--- config.mk ---
export PLATFORM = ihp-sg13g2
export DESIGN_NAME = sdf_scene_combiner
export DESIGN_NICKNAME = d
export VERILOG_FILES = /design/src/rtl/sdf_scene_combiner_pkg.sv /design/src/rtl/sdf_scene_combiner_fold_stage.sv /design/src/rtl/sdf_scene_combiner.sv
export SDC_FILE = /design/constraint.sdc
export NUM_CORES = 2
export LEC_CHECK = 0
export BUFFER_PORTS_ARGS = -buffer_cell sg13g2_buf_2
export CORE_MARGIN = 24
export CORE_UTILIZATION = 55
export DETAILED_ROUTE_END_ITERATION = 10
export PLACE_DENSITY_LB_ADDON = 0.25
export SETUP_SLACK_MARGIN = 0.02
export SLEW_MARGIN = 15
export SYNTH_ARGS = -nofsm -noshare
export SYNTH_HDL_FRONTEND = slang
export SYNTH_SLANG_ARGS = --single-unit
--- constraint.sdc ---
create_clock -name clk -period 6.4 [get_ports clk]
set_clock_uncertainty 0.05 [all_clocks]
set_input_delay 0.96 -clock clk [delete_from_list [all_inputs] [get_ports clk]]
set_output_delay 0.96 -clock clk [all_outputs]
set_load 0.01 [all_outputs]
--- src/rtl/sdf_scene_combiner_pkg.sv ---
// Shared FP27 field layout, literals and CSG op codes for the scene combiner.
package sdf_scene_combiner_pkg;

    localparam int FP_W      = 27;
    localparam int FP_SIGN   = 26;
    localparam int FP_EXP_HI = 25;
    localparam int FP_EXP_LO = 18;
    localparam int FP_MAN_HI = 17;
    localparam int FP_MAN_LO = 0;

    localparam logic [FP_W-1:0] FP_MAX_POS = 27'h3FBFFFF;
    localparam logic [FP_W-1:0] FP_ONE     = 27'h1FC0000;
    localparam logic [FP_W-1:0] FP_HALF    = 27'h1F80000;
    localparam logic [FP_W-1:0] FP_TWO     = 27'h2000000;

    typedef enum logic [1:0] {
        OP_UNION = 2'b00,
        OP_INTER = 2'b01,
        OP_SUB   = 2'b10,
        OP_OFF   = 2'b11
    } op_e;

endpackage

--- src/rtl/sdf_scene_combiner_fold_stage.sv ---
// One registered CSG fold step: merges channel K into the running distance/id.
module sdf_fold_stage
    import sdf_scene_combiner_pkg::*;
#(
    parameter int NUM_PRIM = 4,
    parameter int DW       = 27,
    parameter int ID_W     = 3,
    parameter int K        = 1
) (
    input  logic                   clk,
    input  logic                   reset_n,
    input  logic                   in_valid,
    input  logic [DW-1:0]          in_acc,
    input  logic [ID_W-1:0]        in_id,
    input  logic [NUM_PRIM*DW-1:0] in_dist,
    input  logic [2*NUM_PRIM-1:0]  in_ops,
    output logic                   out_valid,
    output logic [DW-1:0]          out_acc,
    output logic [ID_W-1:0]        out_id,
    output logic [NUM_PRIM*DW-1:0] out_dist,
    output logic [2*NUM_PRIM-1:0]  out_ops
);

    // Sign-magnitude mapped onto a two's-complement key; -0 and +0 both map to 0.
    function automatic logic signed [FP_W:0] fp_key(input logic [FP_W-1:0] v);
        logic signed [FP_W:0] mag;
        mag = {2'b00, v[FP_EXP_HI:0]};
        return v[FP_SIGN] ? -mag : mag;
    endfunction

    function automatic logic fp_gt(input logic [FP_W-1:0] a, input logic [FP_W-1:0] b);
        return fp_key(a) > fp_key(b);
    endfunction

    logic [DW-1:0] dk;
    logic [DW-1:0] dk_neg;
    logic [DW-1:0] cand;
    logic          take;

    assign dk     = in_dist[DW*K +: DW];
    assign dk_neg = {~dk[DW-1], dk[DW-2:0]};

    always_comb begin
        take = 1'b0;
        cand = dk;
        case (op_e'(in_ops[2*K +: 2]))
            OP_UNION: take = fp_gt(in_acc, dk);
            OP_INTER: take = fp_gt(dk, in_acc);
            OP_SUB: begin
                take = fp_gt(dk_neg, in_acc);
                cand = dk_neg;
            end
            default:  take = 1'b0;
        endcase
    end

    always_ff @(posedge clk or negedge reset_n) begin
        if (!reset_n) begin
            out_valid <= 1'b0;
            out_acc   <= '0;
            out_id    <= '0;
            out_dist  <= '0;
            out_ops   <= '0;
        end else begin
            out_valid <= in_valid;
            if (in_valid) begin
                out_acc  <= take ? cand : in_acc;
                out_id   <= take ? ID_W'(K) : in_id;
                out_dist <= in_dist;
                out_ops  <= in_ops;
            end
        end
    end

endmodule

--- src/rtl/sdf_scene_combiner.sv ---
// Aligns NUM_PRIM primitive SDF channels of differing latency and folds them with
// runtime-programmable CSG ops into one scene distance plus the winning channel index.
module sdf_scene_combiner
    import sdf_scene_combiner_pkg::*;
#(
    parameter int          NUM_PRIM = 4,
    parameter int          DW       = 27,
    parameter int          MAX_LAT  = 16,
    parameter logic [63:0] LAT_VEC  = {8{8'd0}},
    parameter int          ID_W     = 3
) (
    input  logic                   clk,
    input  logic                   reset_n,
    input  logic                   i_valid,
    input  logic [NUM_PRIM*DW-1:0] i_dist,
    input  logic                   cfg_we,
    input  logic [2:0]             cfg_ch,
    input  logic [1:0]             cfg_op,
    input  logic                   cfg_commit,
    output logic                   o_valid,
    output logic [DW-1:0]          o_dist,
    output logic [ID_W-1:0]        o_id
);

    if (NUM_PRIM < 2 || NUM_PRIM > 8) begin : g_bad_num_prim
        $error("sdf_scene_combiner: NUM_PRIM=%0d outside 2..8", NUM_PRIM);
    end
    if (ID_W < $clog2(NUM_PRIM)) begin : g_bad_id_w
        $error("sdf_scene_combiner: ID_W=%0d too narrow for NUM_PRIM=%0d", ID_W, NUM_PRIM);
    end
    if (DW != FP_W) begin : g_bad_dw
        $error("sdf_scene_combiner: DW must be %0d", FP_W);
    end

    logic [2*NUM_PRIM-1:0] shadow_ops;
    logic [2*NUM_PRIM-1:0] active_ops;

    // Commit copies the pre-write shadow because both update on the same edge.
    always_ff @(posedge clk or negedge reset_n) begin
        if (!reset_n) begin
            shadow_ops <= '0;
            active_ops <= '0;
        end else begin
            for (int i = 0; i < NUM_PRIM; i++) begin
                if (cfg_we && cfg_ch == 3'(i)) shadow_ops[2*i +: 2] <= cfg_op;
            end
            if (cfg_commit) active_ops <= shadow_ops;
        end
    end

    logic                   al_valid;
    logic [2*NUM_PRIM-1:0]  al_ops;
    logic [NUM_PRIM*DW-1:0] al_dist;

    if (MAX_LAT == 0) begin : g_snap_pass
        assign al_valid = i_valid;
        assign al_ops   = active_ops;
    end else begin : g_snap
        logic [MAX_LAT-1:0]    vld_sr;
        logic [2*NUM_PRIM-1:0] ops_sr [MAX_LAT];

        always_ff @(posedge clk or negedge reset_n) begin
            if (!reset_n) begin
                vld_sr <= '0;
                for (int j = 0; j < MAX_LAT; j++) ops_sr[j] <= '0;
            end else begin
                vld_sr[0] <= i_valid;
                ops_sr[0] <= active_ops;
                for (int j = 1; j < MAX_LAT; j++) begin
                    vld_sr[j] <= vld_sr[j-1];
                    ops_sr[j] <= ops_sr[j-1];
                end
            end
        end

        assign al_valid = vld_sr[MAX_LAT-1];
        assign al_ops   = ops_sr[MAX_LAT-1];
    end

    for (genvar ch = 0; ch < NUM_PRIM; ch++) begin : g_chan
        localparam int LAT = int'(LAT_VEC[8*ch +: 8]);
        localparam int DLY = (MAX_LAT > LAT) ? MAX_LAT - LAT : 0;

        if (LAT > MAX_LAT) begin : g_bad_lat
            $error("sdf_scene_combiner: channel %0d latency %0d exceeds MAX_LAT %0d", ch, LAT, MAX_LAT);
        end

        if (DLY == 0) begin : g_pass
            assign al_dist[DW*ch +: DW] = i_dist[DW*ch +: DW];
        end else begin : g_dly
            logic [DW-1:0] sr [DLY];

            always_ff @(posedge clk or negedge reset_n) begin
                if (!reset_n) begin
                    for (int j = 0; j < DLY; j++) sr[j] <= '0;
                end else begin
                    sr[0] <= i_dist[DW*ch +: DW];
                    for (int j = 1; j < DLY; j++) sr[j] <= sr[j-1];
                end
            end

            assign al_dist[DW*ch +: DW] = sr[DLY-1];
        end
    end

    logic                   stg_valid [NUM_PRIM];
    logic [DW-1:0]          stg_acc   [NUM_PRIM];
    logic [ID_W-1:0]        stg_id    [NUM_PRIM];
    logic [NUM_PRIM*DW-1:0] stg_dist  [NUM_PRIM];
    logic [2*NUM_PRIM-1:0]  stg_ops   [NUM_PRIM];

    logic                   s0_valid;
    logic [DW-1:0]          s0_acc;
    logic [NUM_PRIM*DW-1:0] s0_dist;
    logic [2*NUM_PRIM-1:0]  s0_ops;

    // Fold stage 0: a disabled channel 0 seeds the accumulator with the largest positive value.
    always_ff @(posedge clk or negedge reset_n) begin
        if (!reset_n) begin
            s0_valid <= 1'b0;
            s0_acc   <= '0;
            s0_dist  <= '0;
            s0_ops   <= '0;
        end else begin
            s0_valid <= al_valid;
            if (al_valid) begin
                s0_acc  <= (op_e'(al_ops[1:0]) == OP_OFF) ? DW'(FP_MAX_POS) : al_dist[DW-1:0];
                s0_dist <= al_dist;
                s0_ops  <= al_ops;
            end
        end
    end

    assign stg_valid[0] = s0_valid;
    assign stg_acc[0]   = s0_acc;
    assign stg_id[0]    = '0;
    assign stg_dist[0]  = s0_dist;
    assign stg_ops[0]   = s0_ops;

    for (genvar k = 1; k < NUM_PRIM; k++) begin : g_fold
        sdf_fold_stage #(
            .NUM_PRIM(NUM_PRIM),
            .DW      (DW),
            .ID_W    (ID_W),
            .K       (k)
        ) u_stage (
            .clk      (clk),
            .reset_n  (reset_n),
            .in_valid (stg_valid[k-1]),
            .in_acc   (stg_acc[k-1]),
            .in_id    (stg_id[k-1]),
            .in_dist  (stg_dist[k-1]),
            .in_ops   (stg_ops[k-1]),
            .out_valid(stg_valid[k]),
            .out_acc  (stg_acc[k]),
            .out_id   (stg_id[k]),
            .out_dist (stg_dist[k]),
            .out_ops  (stg_ops[k])
        );
    end

    assign o_valid = stg_valid[NUM_PRIM-1];
    assign o_dist  = stg_acc[NUM_PRIM-1];
    assign o_id    = stg_id[NUM_PRIM-1];

    logic unused_tail;
    assign unused_tail = ^{stg_dist[NUM_PRIM-1], stg_ops[NUM_PRIM-1]};

endmodule

Yosys cells after proc, flatten, opt, wreduce, memory -nomap -nowiden. Cells that the tools add are included.

Add/subtract/negate cells: 6. Order comparisons: 9. Equality and inequality tests: 10. Mux-type cells: 22. Bitwise gates (word level): 3. Reductions and logical operators: 8.

Operators with widths (count): $gt 28x28->1 (9); $mux 28 (9); $mux 27 (7); $neg 26->28 (6); $pmux 1 s3 (3); $eq 2x2->1 const B (4); $eq 2x1->1 const B (3); $eq 3x2->1 const B (2); $logic_not 2->1 (3); $mux 3 (2); $logic_and 1x1->1 (4); $eq 3x1->1 const B (1); $logic_not 3->1 (1); $not 1->1 (3); $mux 1 (1).

Register bits: 2357. Input bits: 118. Output and inout bits: 31. Word-level logic and storage cells: 161.

Logic depth before layout (Yosys ltp).
Word-level depth: 5. Depth in mapped cells: 23. Mapped depth without buffers: 14.

By module. Synthesis repeated with hierarchy kept, for this count alone.

Cell total of the unflattened synthesis: 6249. Area total of the unflattened synthesis: 164815.7 sq um.

Modules (own cells, without submodules): sdf_scene_combiner (instances 1, cells an instance 2279, area an instance 103008.9 sq um, sequential area each 99545.2 sq um); sdf_fold_stage at g_fold[2].u_stage (instances 1, cells an instance 1323, area an instance 20661.6 sq um, sequential area each 7201.4 sq um); sdf_fold_stage at g_fold[3].u_stage (instances 1, cells an instance 1324, area an instance 20657.9 sq um, sequential area each 7201.4 sq um); sdf_fold_stage at g_fold[1].u_stage (instances 1, cells an instance 1323, area an instance 20487.4 sq um, sequential area each 7201.4 sq um).

Least setup slack after synthesis. Ideal clock, no wire load.

Path type: register to register. Start: reg s0_acc[1]. End: reg g_fold[1].u_stage.out_acc[17]. Library setup time: 0.122 ns. Arrival: 2.719 ns. Slack: 3.509 ns. Cell stages (with the launch flop): 21. Buffers on the path: 6. Cells stage by stage: dfrbpq_1 buf_16 or4_1 buf_4 nor4_2 nand3_1 buf_4 a221oi_1 buf_8 nand3b_1 nand4_1 mux2_1 or4_1 a21o_1 a221oi_1 o21ai_1 nand3_1 buf_8 buf_16 mux2_1 mux2_1.

Longest elaborated chain between the ends: 5. Elaborated cells on any way between the ends: 7. Those cells by class: add/sub: 1; order compare: 3; mux: 3.

Ends and longest elaborated chain: from (decl) (line sdf_scene_combiner.sv:113) `logic [DW-1:0] s0_acc;`; from (signal assigned) (line sdf_scene_combiner.sv:127) `s0_acc <= (op_e'(al_ops[1:0]) == OP_OFF) ? DW'(FP_MAX_POS) : al_dist[DW-1:0];`; $neg 26->28 (line sdf_scene_combiner_fold_stage.sv:28) `return v[FP_SIGN] ? -mag : mag;`; $mux 28 * (line sdf_scene_combiner_fold_stage.sv:28); $gt 28x28->1 (line sdf_scene_combiner_fold_stage.sv:32) `return fp_key(a) > fp_key(b);`; $pmux 1 s3 * (line sdf_scene_combiner_fold_stage.sv:46) `case (op_e'(in_ops[2*K +: 2]))`; $mux 27 * (line sdf_scene_combiner_fold_stage.sv:67) `out_acc <= take ? cand : in_acc;`; to (signal assigned) (line sdf_scene_combiner_fold_stage.sv:67); to (decl) (line sdf_scene_combiner_fold_stage.sv:18) `output logic [DW-1:0] out_acc,`.

Mark *: on every way between the ends. The rest lies on a longest branch, timed or not. A chain may end at the register's enable or synchronous reset.

Final worst setup path.
Start: reg g_fold[2].u_stage.out_acc[6]. End: reg g_fold[3].u_stage.out_acc[14].

Longest elaborated chain between the ends: 5. Elaborated cells on any way between the ends: 7. Those cells by class: add/sub: 1; order compare: 3; mux: 3.

Ends and longest elaborated chain (line): from (decl) (sdf_scene_combiner_fold_stage.sv:18); from (signal assigned) (sdf_scene_combiner_fold_stage.sv:67); $neg 26->28 (sdf_scene_combiner_fold_stage.sv:28); $mux 28 * (sdf_scene_combiner_fold_stage.sv:28); $gt 28x28->1 (sdf_scene_combiner_fold_stage.sv:32); $pmux 1 s3 * (sdf_scene_combiner_fold_stage.sv:46); $mux 27 * (sdf_scene_combiner_fold_stage.sv:67); to (signal assigned) (sdf_scene_combiner_fold_stage.sv:67); to (decl) (sdf_scene_combiner_fold_stage.sv:18).

Marked as above.

==> run summary <==
The flow ran to the end, but the final reports show violations. The final reports fail on fanout limit. Setup violations remaining at the end of the flow were counted as 0. The vertical extent of the die came out at ~550 um. In this run the number of cells on the critical path is 18. The netlist area before placement is roughly 140000 um2. The via density per instance is 6.56. The arrival time of the worst setup path is 5.03 ns.

The die area is 306000 um2. The later pin in the worst-skew pair is clocked with a latency of 0.46 ns. The first-iteration detailed-routing DRC count is between 2000 and 2500.

The cell row count is around 130. The weighted congestion at the end of routability-driven global placement came out at between 0.5 and 0.6. After detailed routing, the total wire length is around 180000 um. Once layout is complete, the cells apart from fillers number between 6000 and 7000.

After layout, the worst setup slack is approximately 1.7 ns. The worst reg2reg path endpoint is g_fold[3].u_stage.out_acc[14]$_DFFE_PN0P_. The initial antenna violation count came to 0. The clock tree from TritonCTS is done. The core utilization of the finished layout is a little over three fifths.

After detailed placement, the design holds a cell count of 5692. CTS placed an instance of buf_16 at the clock tree root. The repair_antennas step left the layout with diodes totalling 0.

The average instance in the mapped netlist occupies between 20 and 30 um2. Hold repair after CTS inserted 0 buffers. The fraction of final layout cells sized beyond drive strength 1 came out at between 9 and 10%.

The pre-CTS setup slack came out at roughly 1.7 ns. At the end of the flow, the number of nets in the layout was roughly 6000. The worst IR drop on VDD is 0.0109 V. The launch point of the worst reg-to-reg path is g_fold[2].u_stage.out_acc[6]$_DFFE_PN0P_. Gates resized during post-CTS repair numbered 0.

The tightest hold path in the finished design has a slack of ~0.12 ns. In this run the static leakage power is approximately 7300 nW. The hold violation count in the final report is 0. The number of buffer and inverter instances along the worst setup path came out at 4. The dominant delay contributor by cell family on the critical path is simple AND/OR/NAND/NOR gates.

The HPWL reported at the end of detailed placement came out at between 100000 and 150000 um. The via count of the first global-routing pass was between 40000 and 50000. In this run the cell area measured after placement is approximately 140000 um2. Measured in cells, the most critical reg-to-reg path has a length of 18. The reg-to-reg setup timing slack came out at about 1.7 ns. The final routed wire length divided by cell count came out at 29.3 um.

During tapcell insertion the tool placed 0 well taps. The power per cell area came out at ~230 nW/um2. The synthesized design devotes to its leading area cell type between 70% and 80% of total area.

The completed layout was analyzed and its total power is approximately 37 mW. The clock sink total came out at 2179. The flip-flop and latch count after synthesis is 2179.

The number of warnings issued by yosys came out at 1. The number of instances in the synthesized netlist came out at 5356. The H-tree depth is 6.

STA puts the critical path data required time at 6.70 ns. The distinct cell type count of the synthesized netlist came out at 37. The timing startpoint of the critical path is g_fold[2].u_stage.out_acc[6]$_DFFE_PN0P_. The via count is approximately 40000. Global routing used around 7.5% of the available tracks across all layers.

The post-route DRC violation count came out at 0. The total setup buffers inserted after CTS came out at 0. In the final timing run, aggregate negative setup slack is 0 ns. The die width came out at between 500 and 600 um. The number of clock buffers added by TritonCTS is about 350. In this run the worst hold path is classified as reg2reg. The peak fanout along the critical path came out at 8. The cell type with the highest aggregate area in the netlist is dfrbpq_1. The first global-routing pass estimated roughly 280000 um of wire. The time the worst path needs with I/O delays and setup came out at between 4 and 5 ns. The maximum clock path buffer count came out at 4.

The stage delay of the slowest cell on the critical path came out at 0.53 ns. The actual slew at the worst max-slew pin is slightly above 0.7 ns. The starting density of the core is a little under three fifths. The total count of max-transition violations in the final report is 0. The final critical path takes up ~74% of the cycle. Setup repair after global routing left no endpoint under its margin. The total of max-cap violations is 0. Summed over all layers, the global routing overflow is 0. The number of detailed-routing iterations run before antenna repair is 5. The number of max-fanout violations in the final report is 1. The floorplan step defined a core boundary enclosing ~250000 um2. The worst relative slew slack is 71.6%. The cell that appears most often on the critical path is buf_1.

STA classifies the critical path startpoint as a register. The filler cell count in the final layout came out at 10600. The number of nets in the synthesized netlist is between 5000 and 6000. The number of I/O pins came out at roughly 150. The fmax is approximately 210 MHz.

Walking the worst path, the cells encountered are nor4_2 > nand4_1 > a221oi_1 > buf_1 > xnor2_1 > o21ai_1 > a221oi_1 > and3_1 > nand4_1 > or3_1 > a21oi_1 > mux2_1 > a221oi_1 > buf_1 > buf_1 > buf_1 > mux2_1 > mux2_1. The sequential element share of the synthesized area came out at ~76%. Yosys attributes the largest share of cell area to dfrbpq_1, mux2_1, o21ai_1.

The type of element capturing the critical path is a register. On the critical path, the stage with the largest delay is an instance of nand4_1. The most critical setup path has its endpoint at g_fold[3].u_stage.out_acc[14]$_DFFE_PN0P_. The remaining antenna violation count is 0.

The clock slew at the register clock pins of the worst setup and hold paths is about 0.030 ns. The count of buffers from port buffering came out at 147. The worst setup path is of the reg2reg kind. The finished layout cell area came out at about 160000 um2. From synthesis to final layout, the design area changed by 14.2%.

Entering global routing, the biggest net connects 17 pins.
synth_stat cells, drive strengths merged:
library cell / n
a21o: 66
nand2b: 66
nand4: 66
nor2: 317
nand2: 232
a21oi: 204
a22oi: 95
xor2: 54
nor3: 129
nand3: 109
a221oi: 107
and2: 63
inv: 144
buf: 451
nor4: 77
tielo: 1
nor2b: 50
or2: 57
o21ai: 278
mux2: 314
nand3b: 22
and3: 27
xnor2: 161
dfrbpq: 2179
or3: 29
or4: 28
and4: 30
kinds of logic after synthesis:
| group | synth area share [%] |
|---|---|
| simple gates | 8.52 |
| other cells | 0.00517 |
| mux | 4.06 |
| flops | 76.0 |
| xor+xnor | 2.22 |
| buf+inv | 3.60 |
| compound gates | 5.56 |
worst reg2reg max path, stage delays in order (launching register included):
cell	delay (ns)
dfrbpq_1	0.24
nor4_2	0.36
nand4_1	0.54
a221oi_1	0.41
buf_1	0.26
xnor2_1	0.16
o21ai_1	0.09
a221oi_1	0.20
and3_1	0.17
nand4_1	0.16
or3_1	0.20
a21oi_1	0.11
mux2_1	0.19
a221oi_1	0.39
buf_1	0.34
buf_1	0.20
buf_1	0.24
mux2_1	0.22
mux2_1	0.11
cell usage in the layout (no fill, tap or decap), drive strengths merged:
master / Yosys / final
xor2: 54 / 54
nor4: 77 / 77
nand2b: 66 / 66
a22oi: 95 / 95
and4: 30 / 30
tielo: 1 / 1
nor2: 317 / 317
nor2b: 50 / 50
o21ai: 278 / 278
a21oi: 204 / 204
nand3: 109 / 109
nor3: 129 / 129
and3: 27 / 27
nand3b: 22 / 22
inv: 144 / 145
and2: 63 / 63
mux2: 314 / 314
nand2: 232 / 232
xnor2: 161 / 161
nand4: 66 / 66
a221oi: 107 / 107
dfrbpq: 2179 / 2179
or2: 57 / 57
buf: 451 / 1189
a21o: 66 / 66
or3: 29 / 29
or4: 28 / 28
worst min path at each step:
stage                                              endpoint                         startpoint  cells after the start  slack (ns)
after floorplan                        al_dist[0]$_DFF_PN0_   g_chan[0].g_dly.sr[27]$_DFF_PN0_                      0        0.13
after global placement    g_chan[0].g_dly.sr[336]$_DFF_PN0_  g_chan[0].g_dly.sr[363]$_DFF_PN0_                      0        0.13
after detailed placement              al_dist[69]$_DFF_PN0_   g_chan[2].g_dly.sr[42]$_DFF_PN0_                      0        0.13
after CTS                 g_chan[2].g_dly.sr[348]$_DFF_PN0_  g_chan[2].g_dly.sr[375]$_DFF_PN0_                      0         0.1
after global routing            g_snap.ops_sr[12]$_DFF_PN0_        g_snap.ops_sr[20]$_DFF_PN0_                      0        0.01
final                           g_snap.ops_sr[12]$_DFF_PN0_        g_snap.ops_sr[20]$_DFF_PN0_                      0        0.12
flip-flops by register name, summed over array words and instances (netlist names), 16 cells and up:
signal                   cells
g_chan.g_dly.sr           1620
g_snap.ops_sr              120
al_dist                    108
g_fold.u_stage.out_acc      81
g_fold.u_stage.out_dist     81
s0_dist                     81
s0_acc                      27
g_snap.vld_sr               16
area by class of cell:
class / count / area (um2) / area share (%)
Sequential cell: 2179 / 107000 / 66.6
Multi-Input combinational cell: 2581 / 28600 / 17.8
Clock buffer: 402 / 18200 / 11.4
Timing Repair Buffer: 787 / 5980 / 3.73
Inverter: 144 / 789 / 0.492
Clock inverter: 1 / 7.26 / 0.00453
Tie cell: 1 / 7.26 / 0.00453
power breakdown:
group | internal, mW | switching, mW
registers | 19.4 | 0.440
logic | 1.85 | 2.46
clock network | 9.11 | 3.94
total | 30.4 | 6.84
layer usage:
metal / share of wire [%] / wire length, um / global-route usage (%)
Metal4: 3.4 / 6130 / 0.165
Metal2: 55 / 98300 / 19.0
Metal3: 41 / 73800 / 11.4
Metal5: 0.073 / 131 / 0
No activity file was read; power rests on OpenSTA's default activity.
